`src/rtl/sfx_pkg.sv`:
```
// ============================================================================
// Module   : sfx_pkg
// Purpose  : Shared constants, state encodings and note table for the sfx
//            sequencer family.
// Revision : 1.0 - initial release
// ============================================================================
`default_nettype none

package sfx_pkg;

    localparam logic [1:0] ST_IDLE = 2'd0;
    localparam logic [1:0] ST_NOTE = 2'd1;
    localparam logic [1:0] ST_GAP  = 2'd2;

    localparam logic MODE_ARP   = 1'b0;
    localparam logic MODE_ALARM = 1'b1;

    localparam int IDX_W        = 4;
    localparam int NOTE_CNT     = 12;
    localparam int NOTE_MAX_IDX = 11;

    localparam int ALARM_LEN = 4;
    localparam logic [IDX_W-1:0] ALARM_PHRASE [ALARM_LEN] = '{4'd8, 4'd6, 4'd4, 4'd1};

    // Index 0 is silence; the rest is a C-major run from C4 upward.
    function automatic int note_freq(input int idx);
        case (idx)
            1:       return 261;
            2:       return 294;
            3:       return 330;
            4:       return 349;
            5:       return 392;
            6:       return 440;
            7:       return 494;
            8:       return 524;
            9:       return 588;
            10:      return 660;
            11:      return 698;
            default: return 0;
        endcase
    endfunction

    function automatic int note_div_of(input int idx, input int clk_hz);
        int i;
        int f;
        i = (idx > NOTE_MAX_IDX) ? NOTE_MAX_IDX : idx;
        f = note_freq(i);
        return (f == 0) ? 0 : (clk_hz / f) / 2;
    endfunction

endpackage

`default_nettype wire

```
`src/rtl/sfx_tick_prescaler.sv`:
```
// ============================================================================
// Module   : sfx_tick_prescaler
// Purpose  : Free-running 0..TICK_DIV-1 counter with synchronous clear and a
//            tick strobe on the terminal count.
// Revision : 1.0 - initial release
// ============================================================================
`default_nettype none

module sfx_tick_prescaler #(
    parameter int TICK_DIV = 12_500_000
) (
    input  logic clk,
    input  logic rst,
    input  logic clear_i,
    output logic tick_o
);

    localparam int CW = (TICK_DIV > 2) ? $clog2(TICK_DIV) : 1;
    localparam logic [CW-1:0] C_LAST = CW'(TICK_DIV - 1);

    logic [CW-1:0] cnt_q;
    logic [CW-1:0] cnt_d;

    always_comb begin
        cnt_d = cnt_q + 1'b1;
        if (clear_i || (cnt_q == C_LAST)) begin
            cnt_d = '0;
        end
    end

    always_ff @(posedge clk or posedge rst) begin
        if (rst) begin
            cnt_q <= '0;
        end else begin
            cnt_q <= cnt_d;
        end
    end

    assign tick_o = (cnt_q == C_LAST);

endmodule

`default_nettype wire

```
`src/rtl/sfx_note_sequencer.sv`:
```
// ============================================================================
// Module   : sfx_note_sequencer
// Purpose  : Score-event accumulator that plays an ascending arpeggio on commit
//            and a pre-empting descending phrase on alarm, driving note_div.
// Revision : 1.0 - initial release
// ============================================================================
`default_nettype none

module sfx_note_sequencer
    import sfx_pkg::*;
#(
    parameter int TICK_DIV    = 12_500_000,
    parameter int NOTE_TICKS  = 2,
    parameter int GAP_TICKS   = 1,
    parameter int MAX_COUNT   = 15,
    parameter int CNT_W       = 4,
    parameter int DIV_W       = 22,
    parameter int BUZZ_CLK_HZ = 100_000_000
) (
    input  logic             clk,
    input  logic             rst,
    input  logic [2:0]       event_inc_i,
    input  logic             commit_i,
    input  logic             alarm_i,
    output logic [DIV_W-1:0] note_div_o,
    output logic             busy_o,
    output logic             done_o,
    output logic [CNT_W-1:0] count_o
);

    localparam int TK_W  = 16;
    localparam int SUM_W = CNT_W + 4;
    localparam logic [SUM_W-1:0] C_MAX_SUM = SUM_W'(MAX_COUNT);
    localparam logic [CNT_W-1:0] C_MAX_CNT = CNT_W'(MAX_COUNT);

    logic [1:0]       state_q,    state_d;
    logic             mode_q,     mode_d;
    logic [CNT_W-1:0] step_q,     step_d;
    logic [CNT_W-1:0] len_q,      len_d;
    logic [TK_W-1:0]  ticks_q,    ticks_d;
    logic [CNT_W-1:0] count_q,    count_d;
    logic [DIV_W-1:0] note_div_q, note_div_d;
    logic             done_q,     done_d;

    logic             w_tick;
    logic             w_start;
    logic [SUM_W-1:0] w_sum;
    logic [CNT_W-1:0] w_count_acc;
    logic [CNT_W-1:0] w_inc_sat;
    logic             w_note_end;
    logic             w_gap_end;
    logic             w_seq_adv;
    logic             w_last;
    logic [CNT_W:0]   w_arp_idx;
    logic [IDX_W-1:0] w_idx;
    logic [DIV_W-1:0] w_table [NOTE_CNT];

    for (genvar k = 0; k < NOTE_CNT; k++) begin : g_table
        assign w_table[k] = DIV_W'(note_div_of(k, BUZZ_CLK_HZ));
    end

    // Restarting the prescaler on every start keeps each note exactly
    // NOTE_TICKS*TICK_DIV cycles long regardless of prior phase.
    assign w_start = alarm_i | (commit_i & (state_q == ST_IDLE) & (count_q != '0));

    sfx_tick_prescaler #(
        .TICK_DIV (TICK_DIV)
    ) u_prescaler (
        .clk     (clk),
        .rst     (rst),
        .clear_i (w_start),
        .tick_o  (w_tick)
    );

    assign w_sum       = SUM_W'(count_q) + SUM_W'(event_inc_i);
    assign w_count_acc = (w_sum > C_MAX_SUM) ? C_MAX_CNT : w_sum[CNT_W-1:0];
    assign w_inc_sat   = (SUM_W'(event_inc_i) > C_MAX_SUM) ? C_MAX_CNT
                                                            : CNT_W'(event_inc_i);

    assign w_note_end = (state_q == ST_NOTE) && w_tick && (ticks_q == TK_W'(NOTE_TICKS - 1));
    assign w_gap_end  = (state_q == ST_GAP)  && w_tick && (ticks_q == TK_W'(GAP_TICKS - 1));
    assign w_seq_adv  = (GAP_TICKS == 0) ? w_note_end : w_gap_end;
    assign w_last     = (step_q == (len_q - 1'b1));

    always_comb begin
        state_d = state_q;
        mode_d  = mode_q;
        step_d  = step_q;
        len_d   = len_q;
        ticks_d = ticks_q;
        count_d = w_count_acc;
        done_d  = 1'b0;

        if (alarm_i) begin
            mode_d  = MODE_ALARM;
            step_d  = '0;
            len_d   = CNT_W'(ALARM_LEN);
            ticks_d = '0;
            state_d = ST_NOTE;
            count_d = w_inc_sat;
        end else begin
            case (state_q)
                ST_IDLE: begin
                    if (commit_i) begin
                        if (count_q != '0) begin
                            mode_d  = MODE_ARP;
                            step_d  = '0;
                            len_d   = count_q;
                            ticks_d = '0;
                            state_d = ST_NOTE;
                            count_d = w_inc_sat;
                        end else begin
                            done_d = 1'b1;
                        end
                    end
                end
                ST_NOTE: begin
                    if (w_note_end) begin
                        ticks_d = '0;
                        state_d = ST_GAP;
                    end else if (w_tick) begin
                        ticks_d = ticks_q + 1'b1;
                    end
                end
                ST_GAP: begin
                    if (w_gap_end) begin
                        ticks_d = '0;
                    end else if (w_tick) begin
                        ticks_d = ticks_q + 1'b1;
                    end
                end
                default: begin
                    state_d = ST_IDLE;
                end
            endcase

            // With no gap configured this overrides the NOTE->GAP move above.
            if (w_seq_adv) begin
                if (w_last) begin
                    state_d = ST_IDLE;
                    done_d  = 1'b1;
                end else begin
                    step_d  = step_q + 1'b1;
                    state_d = ST_NOTE;
                end
            end
        end
    end

    always_comb begin
        w_arp_idx = {1'b0, step_d} + 1'b1;
        if (mode_d == MODE_ALARM) begin
            w_idx = ALARM_PHRASE[step_d[1:0]];
        end else if (w_arp_idx > (CNT_W + 1)'(NOTE_MAX_IDX)) begin
            w_idx = IDX_W'(NOTE_MAX_IDX);
        end else begin
            w_idx = IDX_W'(w_arp_idx);
        end
        note_div_d = (state_d == ST_NOTE) ? w_table[w_idx] : '0;
    end

    always_ff @(posedge clk or posedge rst) begin
        if (rst) begin
            state_q    <= ST_IDLE;
            mode_q     <= MODE_ARP;
            step_q     <= '0;
            len_q      <= '0;
            ticks_q    <= '0;
            count_q    <= '0;
            note_div_q <= '0;
            done_q     <= 1'b0;
        end else begin
            state_q    <= state_d;
            mode_q     <= mode_d;
            step_q     <= step_d;
            len_q      <= len_d;
            ticks_q    <= ticks_d;
            count_q    <= count_d;
            note_div_q <= note_div_d;
            done_q     <= done_d;
        end
    end

    assign note_div_o = note_div_q;
    assign busy_o     = (state_q != ST_IDLE);
    assign done_o     = done_q;
    assign count_o    = count_q;

endmodule

`default_nettype wire

```
`config.mk`:
```
export PLATFORM = ihp-sg13g2
export DESIGN_NAME = sfx_note_sequencer
export DESIGN_NICKNAME = d
export VERILOG_FILES = /design/src/rtl/sfx_pkg.sv /design/src/rtl/sfx_tick_prescaler.sv /design/src/rtl/sfx_note_sequencer.sv
export SDC_FILE = /design/constraint.sdc
export NUM_CORES = 1
export LEC_CHECK = 0
export ABC_AREA = 1
export BUFFER_PORTS_ARGS = -buffer_cell sg13g2_buf_4
export CAP_MARGIN = 20
export CORE_ASPECT_RATIO = 1.75
export CORE_MARGIN = 24
export CORE_UTILIZATION = 25
export DETAILED_ROUTE_END_ITERATION = 10
export HOLD_SLACK_MARGIN = 0.05
export PLACE_DENSITY = 0.44
export SLEW_MARGIN = 15
export SYNTH_ARGS = -nofsm -noshare
export SYNTH_HDL_FRONTEND = slang
export SYNTH_SLANG_ARGS = --single-unit
```
`constraint.sdc`:
```
create_clock -name clk -period 5.22 [get_ports clk]
set_input_delay 0.522 -clock clk [delete_from_list [all_inputs] [get_ports clk]]
set_output_delay 0.522 -clock clk [all_outputs]
set_load 0.01 [all_outputs]
```
# After elaboration in Yosys (flattened, before gate mapping)
# Memories as Yosys holds them, arrays and structs flattened.
# Cells that the tools add are included.
[word_totals]
wordCells = 96
reg_bits = 78
inputBits = 7
mem_bits_ro = 352
memories = 1
out_inout_bits = 28
latchBits = 0
ramBits = 0
[memory_table]
columns = ["memory", "depth", "width", "read_ports", "rd_ports_with_merged_regs", "wr", "line_no", "text"]
rows = [
  ["(name not given)", 16, 22, 1, 0, 0, "sfx_note_sequencer.sv:159", "note_div_d = (state_d == ST_NOTE) ? w_table[w_idx] : '0;"],
]
[classes]
n_reduce_logical = 15
n_eq_ne = 8
shift = 0
div_mod_pow = 0
addsub = 6
n_lt_le_gt_ge = 4
n_mul = 0
n_bitwise = 5
muxes = 48
[ops]
columns = ["op", "n"]
rows = [
  ["$mux 16", 6],
  ["$mux 4", 19],
  ["$mux 22", 3],
  ["$pmux 16 s3", 1],
  ["$add 24x1->24 const B", 1],
  ["$eq 24x24->1 const B", 1],
  ["$mux 24", 1],
  ["$add 16x1->16 const B", 1],
  ["$eq 16x1->1 const B", 1],
  ["$logic_not 16->1", 1],
  ["$mux 1", 11],
  ["$gt 5x4->1 const B", 2],
  ["$mux 2", 5],
  ["$bmux 4 s2", 1],
  ["$reduce_bool 2->1", 4],
  ["$reduce_bool 4->1", 2],
  ["$pmux 2 s3", 1],
  ["$reduce_and 3->1", 2],
  ["$add 4x1->5 const B", 1],
  ["$add 4x3->5", 1],
  ["$ge 5x5->1 const B", 1],
  ["$not 4->5", 1],
  ["$add 4x1->4 const B", 1],
  ["$eq 2x1->1 const B", 2],
  ["other kinds (12)", 16],
]

# Logic depth before layout (Yosys ltp)
# Gate-level depths: netlist of run 1.
[depth]
depth_word = 17
mapped_depth = 20
depth_no_buf = 20

# By module
# From an unflattened synthesis of run 1, not the netlist that was laid out.
[hier_totals]
hier_cells = 478
area_unflattened_um2 = 7057.9
[modules_own_cells]
columns = ["module", "cells_per_inst", "n_inst", "seq_area_each_um2", "area_each_um2"]
rows = [
  ["sfx_note_sequencer", 345, 1, 2449.4, 5009.5],
  ["sfx_tick_prescaler", 133, 1, 1175.7, 2048.5],
]

# Least setup slack after synthesis of run 1
# No wires, ideal clock.
[synth_timing]
kind = "input to register"
from = "input alarm_i"
to = "register ticks_q[15]"
arrival_ps = 1816
path_slack_ps = 3284
cell_stages = 11
required_time_ps = 5099
path_buffers = 2
setup_time_ps = 121
path_cell_list = "buf_2 inv_1 nand3_1 buf_1 nand4_1 nor3_2 nand4_1 nor3_2 nand2_1 nand2b_1 nor2b_1"
[synth_between]
elab_chain_cells = 2
word_cells_on_any_way = 5
cone_classes = "2 x eq/ne; 1 x mux; 2 x reduce/logical"
[synth_rtl]
columns = ["element", "line_no", "text"]
rows = [
  ["start: declaration", "sfx_note_sequencer.sv:24", "input logic alarm_i,"],
  ["$ne 3x2->1 (no source line) (tied with other cells)", "-", ""],
  ["$reduce_and 3->1 (no source line)", "-", ""],
  ["end signal: assignment", "sfx_note_sequencer.sv:177", "ticks_q <= ticks_d;"],
  ["end: declaration", "sfx_note_sequencer.sv:40", "logic [TK_W-1:0] ticks_q, ticks_d;"],
]
# Parallel ways exist; a longest one is shown, timed or not.
# A chain may end at the register's enable or synchronous reset.

# Worst setup path after layout of run 1
[layout_timing]
from = "register count_q[1], in the netlist count_o[1]"
to = "register note_div_q[12], in the netlist note_div_o[12]"
[layout_between]
word_cells_on_any_way = 30
cone_classes = "1 x add/sub; 1 x order compare; 1 x eq/ne; 23 x mux; 2 x bitwise; 1 x reduce/logical; 1 x memory"
[layout_rtl]
columns = ["element", "line_no", "text"]
rows = [
  ["start: declaration", "sfx_note_sequencer.sv:41", "logic [CNT_W-1:0] count_q, count_d;"],
  ["start signal: assignment", "sfx_note_sequencer.sv:178", "count_q <= count_d;"],
  ["$reduce_bool 4->1 *", "sfx_note_sequencer.sv:105", "if (count_q != '0) begin"],
  ["$mux 4 *", "sfx_note_sequencer.sv:105", ""],
  ["$mux 4 *", "sfx_note_sequencer.sv:104", "if (commit_i) begin"],
  ["$mux 4 *", "sfx_note_sequencer.sv:102", "case (state_q)"],
  ["$mux 4", "sfx_note_sequencer.sv:139", "if (w_last) begin"],
  ["$mux 4 *", "sfx_note_sequencer.sv:138", "if (w_seq_adv) begin"],
  ["$mux 4 *", "sfx_note_sequencer.sv:94", "if (alarm_i) begin"],
  ["via step_d[2]", "sfx_note_sequencer.sv:38", "logic [CNT_W-1:0] step_q, step_d;"],
  ["$add 4x1->5 *", "sfx_note_sequencer.sv:151", "w_arp_idx = {1'b0, step_d} + 1'b1;"],
  ["$gt 5x4->1", "sfx_note_sequencer.sv:154", "end else if (w_arp_idx > (CNT_W + 1)'(NOTE_MAX_IDX)) begin"],
  ["$mux 4 *", "sfx_note_sequencer.sv:154", ""],
  ["$mux 4 *", "sfx_note_sequencer.sv:152", "if (mode_d == MODE_ALARM) begin"],
  ["$not 4->5 (implied by the code) *", "sfx_note_sequencer.sv:159", ""],
  ["$mem_v2 16x22 *", "-", ""],
  ["$mux 22 (implied by the code) * (2 in series)", "sfx_note_sequencer.sv:159", ""],
  ["$mux 22 *", "sfx_note_sequencer.sv:159", ""],
  ["via note_div_d[12]", "sfx_note_sequencer.sv:42", "logic [DIV_W-1:0] note_div_q, note_div_d;"],
  ["end signal: assignment", "sfx_note_sequencer.sv:179", "note_div_q <= note_div_d;"],
  ["end: declaration", "sfx_note_sequencer.sv:42", ""],
]
# The timed path passes the listed nets; every way through them passes the cells marked *. The select of a mux whose other input is x is not followed.

==> results of run 1 <==
layer usage:
| layer | up-vias | track usage (%) | wire length (um) | share of wire (%) |
|---|---|---|---|---|
| Metal4 | 4 | 0 | 566 | 3.8 |
| Metal5 | - | 0 | 16 | 0.11 |
| Metal2 | 1570 | 12.1 | 8650 | 59 |
| Metal3 | 71 | 5.77 | 5480 | 37 |
| Metal1 | 1877 | - | - | - |
synth_stat cells (all sizes together) (3+ instances only):
cell type    n  area, um^2
a21oi       26         247
a22oi        4        43.4
and2         3        27.2
buf         13        98.0
dfrbpq      74        3630
inv         76         419
nand2      123         922
nand2b       6        54.4
nand3       28         254
nand3b       3        38.1
nand4        6        65.3
nor2        94         719
nor2b        8        87.1
nor3        44         428
o21ai       15         136
xnor2        5        72.6
xor2         6        87.1
power breakdown:
group | switching, mW | internal [mW] | total, mW
Combinational | 0.0264 | 0.0179 | 0.0444
Clock | 0.194 | 0.461 | 0.657
Sequential | 0.00633 | 0.760 | 0.767
Total | 0.227 | 1.24 | 1.47
worst max-delay path: stages (launching register included):
cell and delay (ns):
dfrbpq_1 0.22, nor4_1 0.36, nor2_1 0.21, inv_2 0.10, nand2_2 0.06, inv_1 0.15, nand2_1 0.09, nor2_1 0.12
nand2_1 0.10, nand2_1 0.07, nand2_1 0.17, buf_1 0.18, nor2_1 0.11, nand2_1 0.09, a21oi_1 0.10
cell usage in the layout, fill, tap and decap left out, types with 5 or more instances in the layout:
| cell type | count |
|---|---|
| nand2_1 | 115 |
| nor2_1 | 84 |
| inv_1 | 79 |
| dfrbpq_1 | 74 |
| nor3_1 | 40 |
| buf_4 | 30 |
| nand3_1 | 28 |
| a21oi_1 | 24 |
| buf_1 | 18 |
| buf_16 | 16 |
| o21ai_1 | 15 |
| nor2_2 | 10 |
| nand2_2 | 8 |
| nand2b_1 | 6 |
| nand4_1 | 6 |
| xor2_1 | 6 |
| xnor2_1 | 5 |
flip-flops by register name, indices dropped and copies added, names as in the netlist:
signal	flops
mode_q	1
step_q	4
note_div_o	18
state_q	2
u_prescaler.cnt_q	24
count_o	4
len_q	4
ticks_q	16
done_o	1
area by class of cell:
type                    instances  share of cell area (%)
inverters                      76                    4.84
clock buffers                  17                    8.65
multi-input cells             376                    37.4
repair buffers                 48                    6.53
clock inverters                 6                   0.377
flip-flops and latches         74                    41.8
tie cells                       4                   0.335
logic make-up after synthesis:
kind of cell	share of synthesized area, %
flip-flops	49.0
other	0.0982
XOR/XNOR	2.16
AO/OA/AOI/OAI	5.96
buffers and inverters	7.00
AND/OR/NAND/NOR	35.7
worst paths after layout:
check | from | cells past startpoint | end
max | count_o[1]$_DFF_PP0_ | 14 | note_div_o[12]$_DFF_PP0_
min | u_prescaler.cnt_q[0]$_DFF_PP0_ | 1 | u_prescaler.cnt_q[0]$_DFF_PP0_
max reg2reg | count_o[1]$_DFF_PP0_ | 14 | note_div_o[12]$_DFF_PP0_
min reg2reg | u_prescaler.cnt_q[0]$_DFF_PP0_ | 1 | u_prescaler.cnt_q[0]$_DFF_PP0_
max in group asynchronous | rst | 6 | ticks_q[2]$_DFFE_PP0P_
min in group asynchronous | rst | 2 | note_div_o[7]$_DFF_PP0_
==> flow_metrics.py, run 1 <==
metrics = {
    "outcome": {
        "status": "finished, violations left",
        "violations": "max-fanout violations",
    },
    "final_layout": {
        "multi_input_area_um2": 3240,
        "finish.instance_area_um2": 8660,
        "layout.nets": 604,
        "postLayoutCoreUtil_pct": 30.0,
        "final.fill_count": 1975,
        "final_cell_count_no_fill": 601,
        "drive_above_1_share_pct": 13.0,
        "seqCellArea_um2": 3630,
        "num_antenna_cells": 0,
        "area_delta_synth_final_pct": 17.2,
    },
    "timing": {
        "setup_violations": 0,
        "drv_fanout": 1,
        "clock_skew_ns": 0.0109,
        "maxSlewHeadroom_pct": 85.0,
        "timing.final.crit_share_pct": 42.9,
        "hold_slack_ns": 0.281,
        "tns_ns": 0,
        "worst_slew_pin_slew_ns": 0.375,
        "post-route-min-period_ns": 2.24,
        "finalMaxSlewViolations": 0,
        "hold_viol_final": 0,
        "setup_slack_ns": 2.98,
        "fmaxAchievable_ghz": 0.446,
        "grt_setup_unrepaired": "no",
    },
    "floorplanning": {
        "die_y_um": 275,
        "nWellTaps": 0,
        "start_util_pct": 25.6,
        "die_w_um": 178,
        "ios": 35,
        "die_area_um2": 49000,
        "coreArea_um2": 28900,
        "row_count": 59,
    },
    "cts": {
        "insertion_delay_ns": 0.30,
        "cts_tree": "built",
        "cts-buffers-inserted": 17,
        "clk_pin_slew_worst_paths_ns": 0.03,
        "cts_setup_buffers": 0,
        "clockBufferDepth": 2,
        "cts.sinks": 74,
        "cts_resized": 0,
        "ctsHoldBuffers": 0,
        "htree_levels": 4,
        "cts-root-buf": "buf_8",
    },
    "placement": {
        "dp_slack_ns": 2.86,
        "dp.cells": 578,
        "place_area_um2": 7880,
        "hpwl_um": 11700,
        "portBuffers": 30,
        "gp_congestion": 0.489,
    },
    "critical_path": {
        "critPathArrivalTime_ns": 2.41,
        "start_kind": "register",
        "end_kind": "register",
        "rrSetupSlack_ns": 2.98,
        "critical_path_class": "register to register",
        "critPathRequiredTime_ns": 5.39,
        "cp_max_fo": 8,
    },
    "yosys": {
        "ys_ff_latch": 74,
        "synth.cell_area_um2": 7390,
        "postSynthCellCount": 540,
        "synth_flop_cell": "dfrbpq_1",
        "ys_seq_area_share_pct": 49.0,
        "synth_cell_type_count": 28,
        "syn_avg_cell_area_um2": 13.7,
        "ys_warn_count": 1,
    },
    "pwr": {
        "p_leak_nw": 1300,
        "powerDensity_nw_per_um2": 169,
        "ir_drop_v": 0.00336,
        "totalPowerFinal_mw": 1.47,
    },
    "global_routing": {
        "grt_max_degree": 17,
        "grt-ovfl-total": 0,
        "grt_pass1_wl_um": 23400,
        "antenna_found_initial": 0,
        "grt_use_total_pct": 4.31,
        "grt_pass1_vias": 3476,
    },
    "route": {
        "vias": 3522,
        "wl_per_cell_um": 24.5,
        "ant_nets": 0,
        "drcViolationCount": 0,
        "drt_pass1_iterations": 4,
        "drtIter0Drc": 180,
        "routed_wl_um": 14700,
        "viasPerCell": 5.86,
    },
    "min_path": {
        "hp-class": "register to register",
    },
    "job": {
        "drv_cap": 0,
    },
}
(Power assumes the default switching activity.)
==> inputs of run 2 (changes only) <==
--- a/config.mk
+++ b/config.mk
@@ -13,7 +13,7 @@
 export CORE_UTILIZATION = 25
 export DETAILED_ROUTE_END_ITERATION = 10
 export HOLD_SLACK_MARGIN = 0.05
-export PLACE_DENSITY = 0.44
+export PLACE_DENSITY = 0.46
 export SLEW_MARGIN = 15
 export SYNTH_ARGS = -nofsm -noshare
 export SYNTH_HDL_FRONTEND = slang
==> constraint.sdc (replaced) <==
create_clock -name clk -period 1.9 [get_ports clk]
set_input_delay 0.19 -clock clk [delete_from_list [all_inputs] [get_ports clk]]
set_output_delay 0.19 -clock clk [all_outputs]
set_load 0.01 [all_outputs]
==> run 2 against run 1 <==
Compared with the run above:
- the flow still finishes with violations (max-fanout violations)
- sequential power rose to 2.7 times the previous value
- power rose to 2.8 times the previous value
- combinational power rose to 3.3 times the previous value
- clock skew fell by 0.0051 ns
- hold slack got worse by 0.20 ns
- critical endpoint is now note_div_o[9]$_DFF_PP0_
==> flow_metrics.py, run 2 (synthesized netlist as in run 1, its figures left out) <==
metrics = {
    "timing": {
        "tns_ns": 0,
        "finalMaxSlewViolations": 0,
        "grt_setup_unrepaired": "yes",
        "worst_slew_pin_slew_ns": 0.242,
        "fmaxAchievable_ghz": 0.531,
        "clock_skew_ns": 0.00573,
        "timing.final.crit_share_pct": 99.0,
        "drv_fanout": 1,
        "setup_violations": 0,
        "maxSlewHeadroom_pct": 90.3,
        "setup_slack_ns": 0.0184,
        "post-route-min-period_ns": 1.88,
        "hold_viol_final": 0,
    },
    "floorplanning": {
        "die_w_um": 178,
        "die_y_um": 275,
        "row_count": 59,
        "nWellTaps": 0,
        "ios": 35,
        "coreArea_um2": 28900,
        "die_area_um2": 49000,
        "start_util_pct": 25.6,
    },
    "final_layout": {
        "mostFrequentLayoutCell": "buf_1",
        "regMostFlops": "u_prescaler.cnt_q",
        "final_cell_count_no_fill": 708,
        "drive_above_1_share_pct": 23.0,
        "largest_reg_flops": 24,
        "layout.nets": 711,
        "area_delta_synth_final_pct": 31.9,
        "num_antenna_cells": 0,
        "layout_common_cells": "buf_1, nand2_1, inv_1, dfrbpq_1, nor2_1",
        "postLayoutCoreUtil_pct": 33.7,
    },
    "cts": {
        "clk_pin_slew_worst_paths_ns": 0.03,
        "cts-buffers-inserted": 17,
        "insertion_delay_ns": 0.30,
        "ctsHoldBuffers": 0,
        "clockBufferDepth": 2,
        "htree_levels": 4,
        "cts.sinks": 74,
        "cts_tree": "built",
        "cts-root-buf": "buf_8",
    },
    "route": {
        "ant_nets": 0,
        "drtIter0Drc": 223,
        "routed_wl_um": 16200,
        "wl_per_cell_um": 22.9,
        "vias": 3857,
        "drcViolationCount": 0,
        "drt_pass1_iterations": 4,
        "viasPerCell": 5.45,
    },
    "critical_path": {
        "cpLargestDelayFamily": "simple AND/OR/NAND/NOR gates",
        "crit_cells": 21,
        "r2r-end": "note_div_o[9]$_DFF_PP0_",
        "critPathArrivalTime_ns": 2.06,
        "path_cells": "nand2_2 > nor2b_2 > nand2_2 > buf_1 > inv_2 > nand2_1 > nor2_2 > nand2_2 > nor2_2 > nand3_1 > inv_1 > buf_1 > nor2_2 > nor2_2 > buf_1 > nor2_1 > nor2b_2 > nand2_2 > buf_1 > inv_1 > a21oi_1",
        "slowest_delay_ns": 0.19,
        "startpoint": "u_prescaler.cnt_q[0]$_DFF_PP0_",
        "crit_path_end": "note_div_o[9]$_DFF_PP0_",
        "cp_max_fo": 4,
        "crit_slowest_cell": "dfrbpq_2",
        "critical_path_class": "register to register",
        "critPathBufInv": 7,
        "reg2reg_depth": 21,
        "end_kind": "register",
        "rrSetupSlack_ns": 0.02,
        "start_kind": "register",
        "critPathRequiredTime_ns": 2.07,
        "r2r_start": "u_prescaler.cnt_q[0]$_DFF_PP0_",
    },
    "outcome": {
        "status": "finished, violations left",
        "violations": "max-fanout violations",
    },
    "global_routing": {
        "grt_pass1_wl_um": 25100,
        "grt_max_degree": 17,
        "grt_pass1_vias": 3769,
        "antenna_found_initial": 0,
        "grt_use_total_pct": 4.59,
        "grt-ovfl-total": 0,
    },
    "placement": {
        "hpwl_um": 12700,
        "dp.cells": 657,
        "portBuffers": 30,
        "dp_slack_ns": -0.00520,
        "gp_congestion": 0.478,
    },
    "pwr": {
        "totalPowerFinal_mw": 4.07,
        "powerDensity_nw_per_um2": 417,
        "ir_drop_v": 0.00437,
        "p_leak_nw": 1240,
    },
    "min_path": {
        "hp-class": "input pin to register",
        "min_from": "alarm_i",
    },
    "job": {
        "drv_cap": 0,
    },
}
-- run 2: cell types whose count changed in the layout (fill, tap and decap cells not counted), sizes merged --
cell,before,now
buf,65,172
-- run 2: area by class of cell --
type / instances / area [um^2]
fill: 1954 / 19200
sequential: 74 / 3640
multi-input combinational: 376 / 3480
timing repair buffer: 155 / 1380
clock buffer: 17 / 749
inverter: 76 / 430
clock inverter: 6 / 32.7
tie: 4 / 29.0
-- run 2: per-layer routing --
layer   GRT usage [%]  vias to the layer above  wire length, um
Metal5              0                        -                0
Metal4         0.0814                        0              456
Metal3           5.78                       68             5350
Metal2           13.3                     1684            10400
Metal1              -                     2105                -
-- run 2: worst min path at each step --
stage | depth (start not counted) | slack (ns) | endpoint
floorplan | 1 | 0.26 | u_prescaler.cnt_q[0]$_DFF_PP0_
global placement | 1 | 0.27 | u_prescaler.cnt_q[0]$_DFF_PP0_
detailed placement | 1 | 0.27 | u_prescaler.cnt_q[0]$_DFF_PP0_
CTS | 2 | 0.06 | step_q[3]$_DFF_PP0_
global route | 2 | 0.08 | step_q[3]$_DFF_PP0_
finish | 2 | 0.08 | step_q[3]$_DFF_PP0_
-- run 2: stage by stage --
step / area (um^2) / hold WS (ns)
after floorplan: 7410 / 0.259
after global placement: 8490 / 0.273
after detailed placement: 8490 / 0.275
after CTS: 9280 / 0.0625
after global routing: 9750 / 0.0756
final: 9750 / 0.0794
-- run 2: power by group --
part	total, mW	switching, mW	internal (mW)
clock	1.82	0.556	1.27
combinational	0.147	0.0886	0.0584
sequential	2.10	0.00870	2.09
total	4.07	0.653	3.42
-- run 2: timing repair --
action	CTS	global route
pin swaps	1	36
hold endpoints to repair	0	0
resized for setup	2	76
setup buffers	1	29
endpoints found under the setup margin	10	34
==> inputs of run 3 (changes only) <==
--- a/config.mk
+++ b/config.mk
@@ -14,6 +14,7 @@
 export DETAILED_ROUTE_END_ITERATION = 10
 export HOLD_SLACK_MARGIN = 0.05
 export PLACE_DENSITY = 0.46
+export RECOVER_POWER = 100
 export SLEW_MARGIN = 15
 export SYNTH_ARGS = -nofsm -noshare
 export SYNTH_HDL_FRONTEND = slang
==> run 3 against run 2 <==
Compared with the run above:
- the flow still finishes with violations (max-fanout violations)
- sequential share of layout area increased by 0.54 points
- power decreased by 0.11%
- critical path depth unchanged
- critical path type unchanged
- critical endpoint unchanged
- largest cell class unchanged
- highest routed layer unchanged
==> flow_metrics.py, run 3 (synthesized netlist as in run 1, its figures left out) <==
metrics = {
    "outcome": {
        "status": "finished, violations left",
        "violations": "max-fanout violations",
    },
    "critical_path": {
        "reg2reg_depth": 21,
        "rrSetupSlack_ns": 0.02,
        "end_kind": "register",
        "start_kind": "register",
        "r2r-end": "note_div_o[9]$_DFF_PP0_",
        "cp_max_fo": 4,
        "critical_path_class": "register to register",
        "r2r_start": "u_prescaler.cnt_q[1]$_DFF_PP0_",
        "critPathArrivalTime_ns": 2.06,
        "critPathRequiredTime_ns": 2.07,
    },
    "min_path": {
        "hp-class": "input pin to register",
        "hold_depth": 2,
        "min_from": "alarm_i",
        "hold_path_end": "step_q[3]$_DFF_PP0_",
    },
    "floorplanning": {
        "die_w_um": 178,
        "die_y_um": 275,
        "coreArea_um2": 28900,
        "nWellTaps": 0,
        "start_util_pct": 25.6,
        "die_area_um2": 49000,
        "ios": 35,
        "row_count": 59,
    },
    "final_layout": {
        "mostFrequentLayoutCell": "buf_1",
        "multi_input_area_um2": 3480,
        "final_cell_count_no_fill": 708,
        "drive_above_1_share_pct": 19.1,
        "finish.instance_area_um2": 9610,
        "layout.nets": 711,
        "area_delta_synth_final_pct": 30.0,
        "seqCellArea_um2": 3640,
        "final.fill_count": 1969,
        "regMostFlops": "u_prescaler.cnt_q",
        "layout_common_cells": "buf_1, nand2_1, inv_1, nor2_1, dfrbpq_1",
        "largest_reg_flops": 24,
        "num_antenna_cells": 0,
    },
    "global_routing": {
        "grt-ovfl-total": 0,
        "grt_pass1_vias": 3769,
        "grt_pass1_wl_um": 25100,
        "grt_max_degree": 17,
        "antenna_found_initial": 0,
        "grt_use_total_pct": 4.59,
    },
    "route": {
        "drcViolationCount": 0,
        "routed_wl_um": 16300,
        "viasPerCell": 5.49,
        "wl_metal4_um": 551,
        "wl_metal2_um": 10300,
        "drtIter0Drc": 239,
        "wl_per_cell_um": 23.0,
        "ant_nets": 0,
        "vias": 3886,
        "drt_pass1_iterations": 4,
        "dr_wl_metal3_um": 5430,
    },
    "timing": {
        "grt_setup_unrepaired": "yes",
        "hold_viol_final": 0,
        "setup_violations": 0,
        "drv_fanout": 1,
        "maxSlewHeadroom_pct": 90.3,
        "setup_slack_ns": 0.0196,
        "clock_skew_ns": 0.00612,
        "worst_slew_pin_slew_ns": 0.243,
        "post-route-min-period_ns": 1.88,
        "fmaxAchievable_ghz": 0.532,
        "tns_ns": 0,
        "timing.final.crit_share_pct": 99.0,
        "finalMaxSlewViolations": 0,
    },
    "placement": {
        "gp_congestion": 0.478,
        "dp_slack_ns": -0.00520,
        "hpwl_um": 12700,
        "portBuffers": 30,
        "place_area_um2": 8490,
        "dp.cells": 657,
    },
    "cts": {
        "ctsHoldBuffers": 0,
        "insertion_delay_ns": 0.30,
        "cts_tree": "built",
        "cts-root-buf": "buf_8",
        "clk_pin_slew_worst_paths_ns": 0.03,
        "htree_levels": 4,
        "clockBufferDepth": 2,
        "cts.sinks": 74,
        "cts-buffers-inserted": 17,
    },
    "pwr": {
        "p_switching_mw": 0.652,
        "intPower_mw": 3.41,
        "powerDensity_nw_per_um2": 423,
        "clockPowerShare_pct": 44.9,
        "ir_drop_v": 0.00351,
        "p_leak_nw": 1240,
        "p_comb_share_pct": 3.5,
        "seq_power_share_pct": 51.6,
        "swShare_pct": 16.0,
    },
    "job": {
        "drv_cap": 0,
    },
}
-- run 3: cell type report --
| cell class | count | share of cell area, % |
|---|---|---|
| clock inverters | 6 | 0.340 |
| inverters | 76 | 4.45 |
| clock buffers | 17 | 7.80 |
| repair buffers | 155 | 13.0 |
| multi-input cells | 376 | 36.2 |
| flip-flops and latches | 74 | 37.9 |
| tie cells | 4 | 0.302 |
-- run 3: power groups by stage --
stage / Sequential (mW) / Clock [mW] / Combinational (mW)
after floorplan: 2.13 / 0 / 0.0688
after detailed placement: 2.11 / 0 / 0.148
after global placement: 2.11 / 0 / 0.145
final: 2.10 / 1.82 / 0.143
after global routing: 2.10 / 1.93 / 0.159
after CTS: 2.09 / 1.87 / 0.149
-- run 3: how the worst max path moves through the flow --
stage                     slack [ns]  cells after the start                        to                            from
after CTS                    -0.0002                     19   note_div_o[0]$_DFF_PP0_            state_q[1]$_DFF_PP0_
after global routing           -0.13                     20  note_div_o[15]$_DFF_PP0_  u_prescaler.cnt_q[1]$_DFF_PP0_
after detailed placement      -0.005                     17   note_div_o[3]$_DFF_PP0_  u_prescaler.cnt_q[0]$_DFF_PP0_
after floorplan                 0.21                      1      count_o[0]$_DFF_PP0_                             rst
final                           0.02                     21   note_div_o[9]$_DFF_PP0_  u_prescaler.cnt_q[1]$_DFF_PP0_
after global placement        -0.009                     17   note_div_o[6]$_DFF_PP0_  u_prescaler.cnt_q[0]$_DFF_PP0_
-- run 3: what timing repair did --
| item | CTS | global route |
|---|---|---|
| setup buffers | 1 | 29 |
| pin swaps | 1 | 36 |
| setup endpoints to repair | 10 | 34 |
| resized for setup | 2 | 76 |
-- run 3: through the flow --
step / util (%) / total power [mW] / hold WS [ns]
2_1_floorplan: - / 2.19 / 0.259
3_3_place_gp: 29.4 / 2.26 / 0.273
3_5_place_dp: 29.4 / 2.26 / 0.275
4_1_cts: 32.1 / 4.11 / 0.0625
5_1_grt: 33.3 / 4.19 / 0.0756
6_report: 33.3 / 4.07 / 0.0811
-- run 3: worst max-delay path: stages, from the launching register on --
cell and delay (ns):
dfrbpq_2 0.19, nand2_2 0.06, nor2b_2 0.06, nand2_2 0.07
buf_1 0.10, inv_2 0.06, nand2_1 0.07, nor2_2 0.08
nand2_2 0.07, nor2_2 0.07, nand3_1 0.15, inv_1 0.07
buf_1 0.08, nor2_2 0.05, nor2_2 0.07, buf_1 0.07
nor2_1 0.04, nor2b_2 0.11, nand2_2 0.09, buf_1 0.08
inv_1 0.04, a21oi_1 0.06
-- run 3: per-layer routing --
metal | track usage [%] | up-vias | part of all wire (%)
Metal4 | 0.0814 | 0 | 3.4
Metal5 | 0 | - | 0
Metal1 | - | 2107 | -
Metal3 | 5.78 | 83 | 33
Metal2 | 13.3 | 1696 | 63
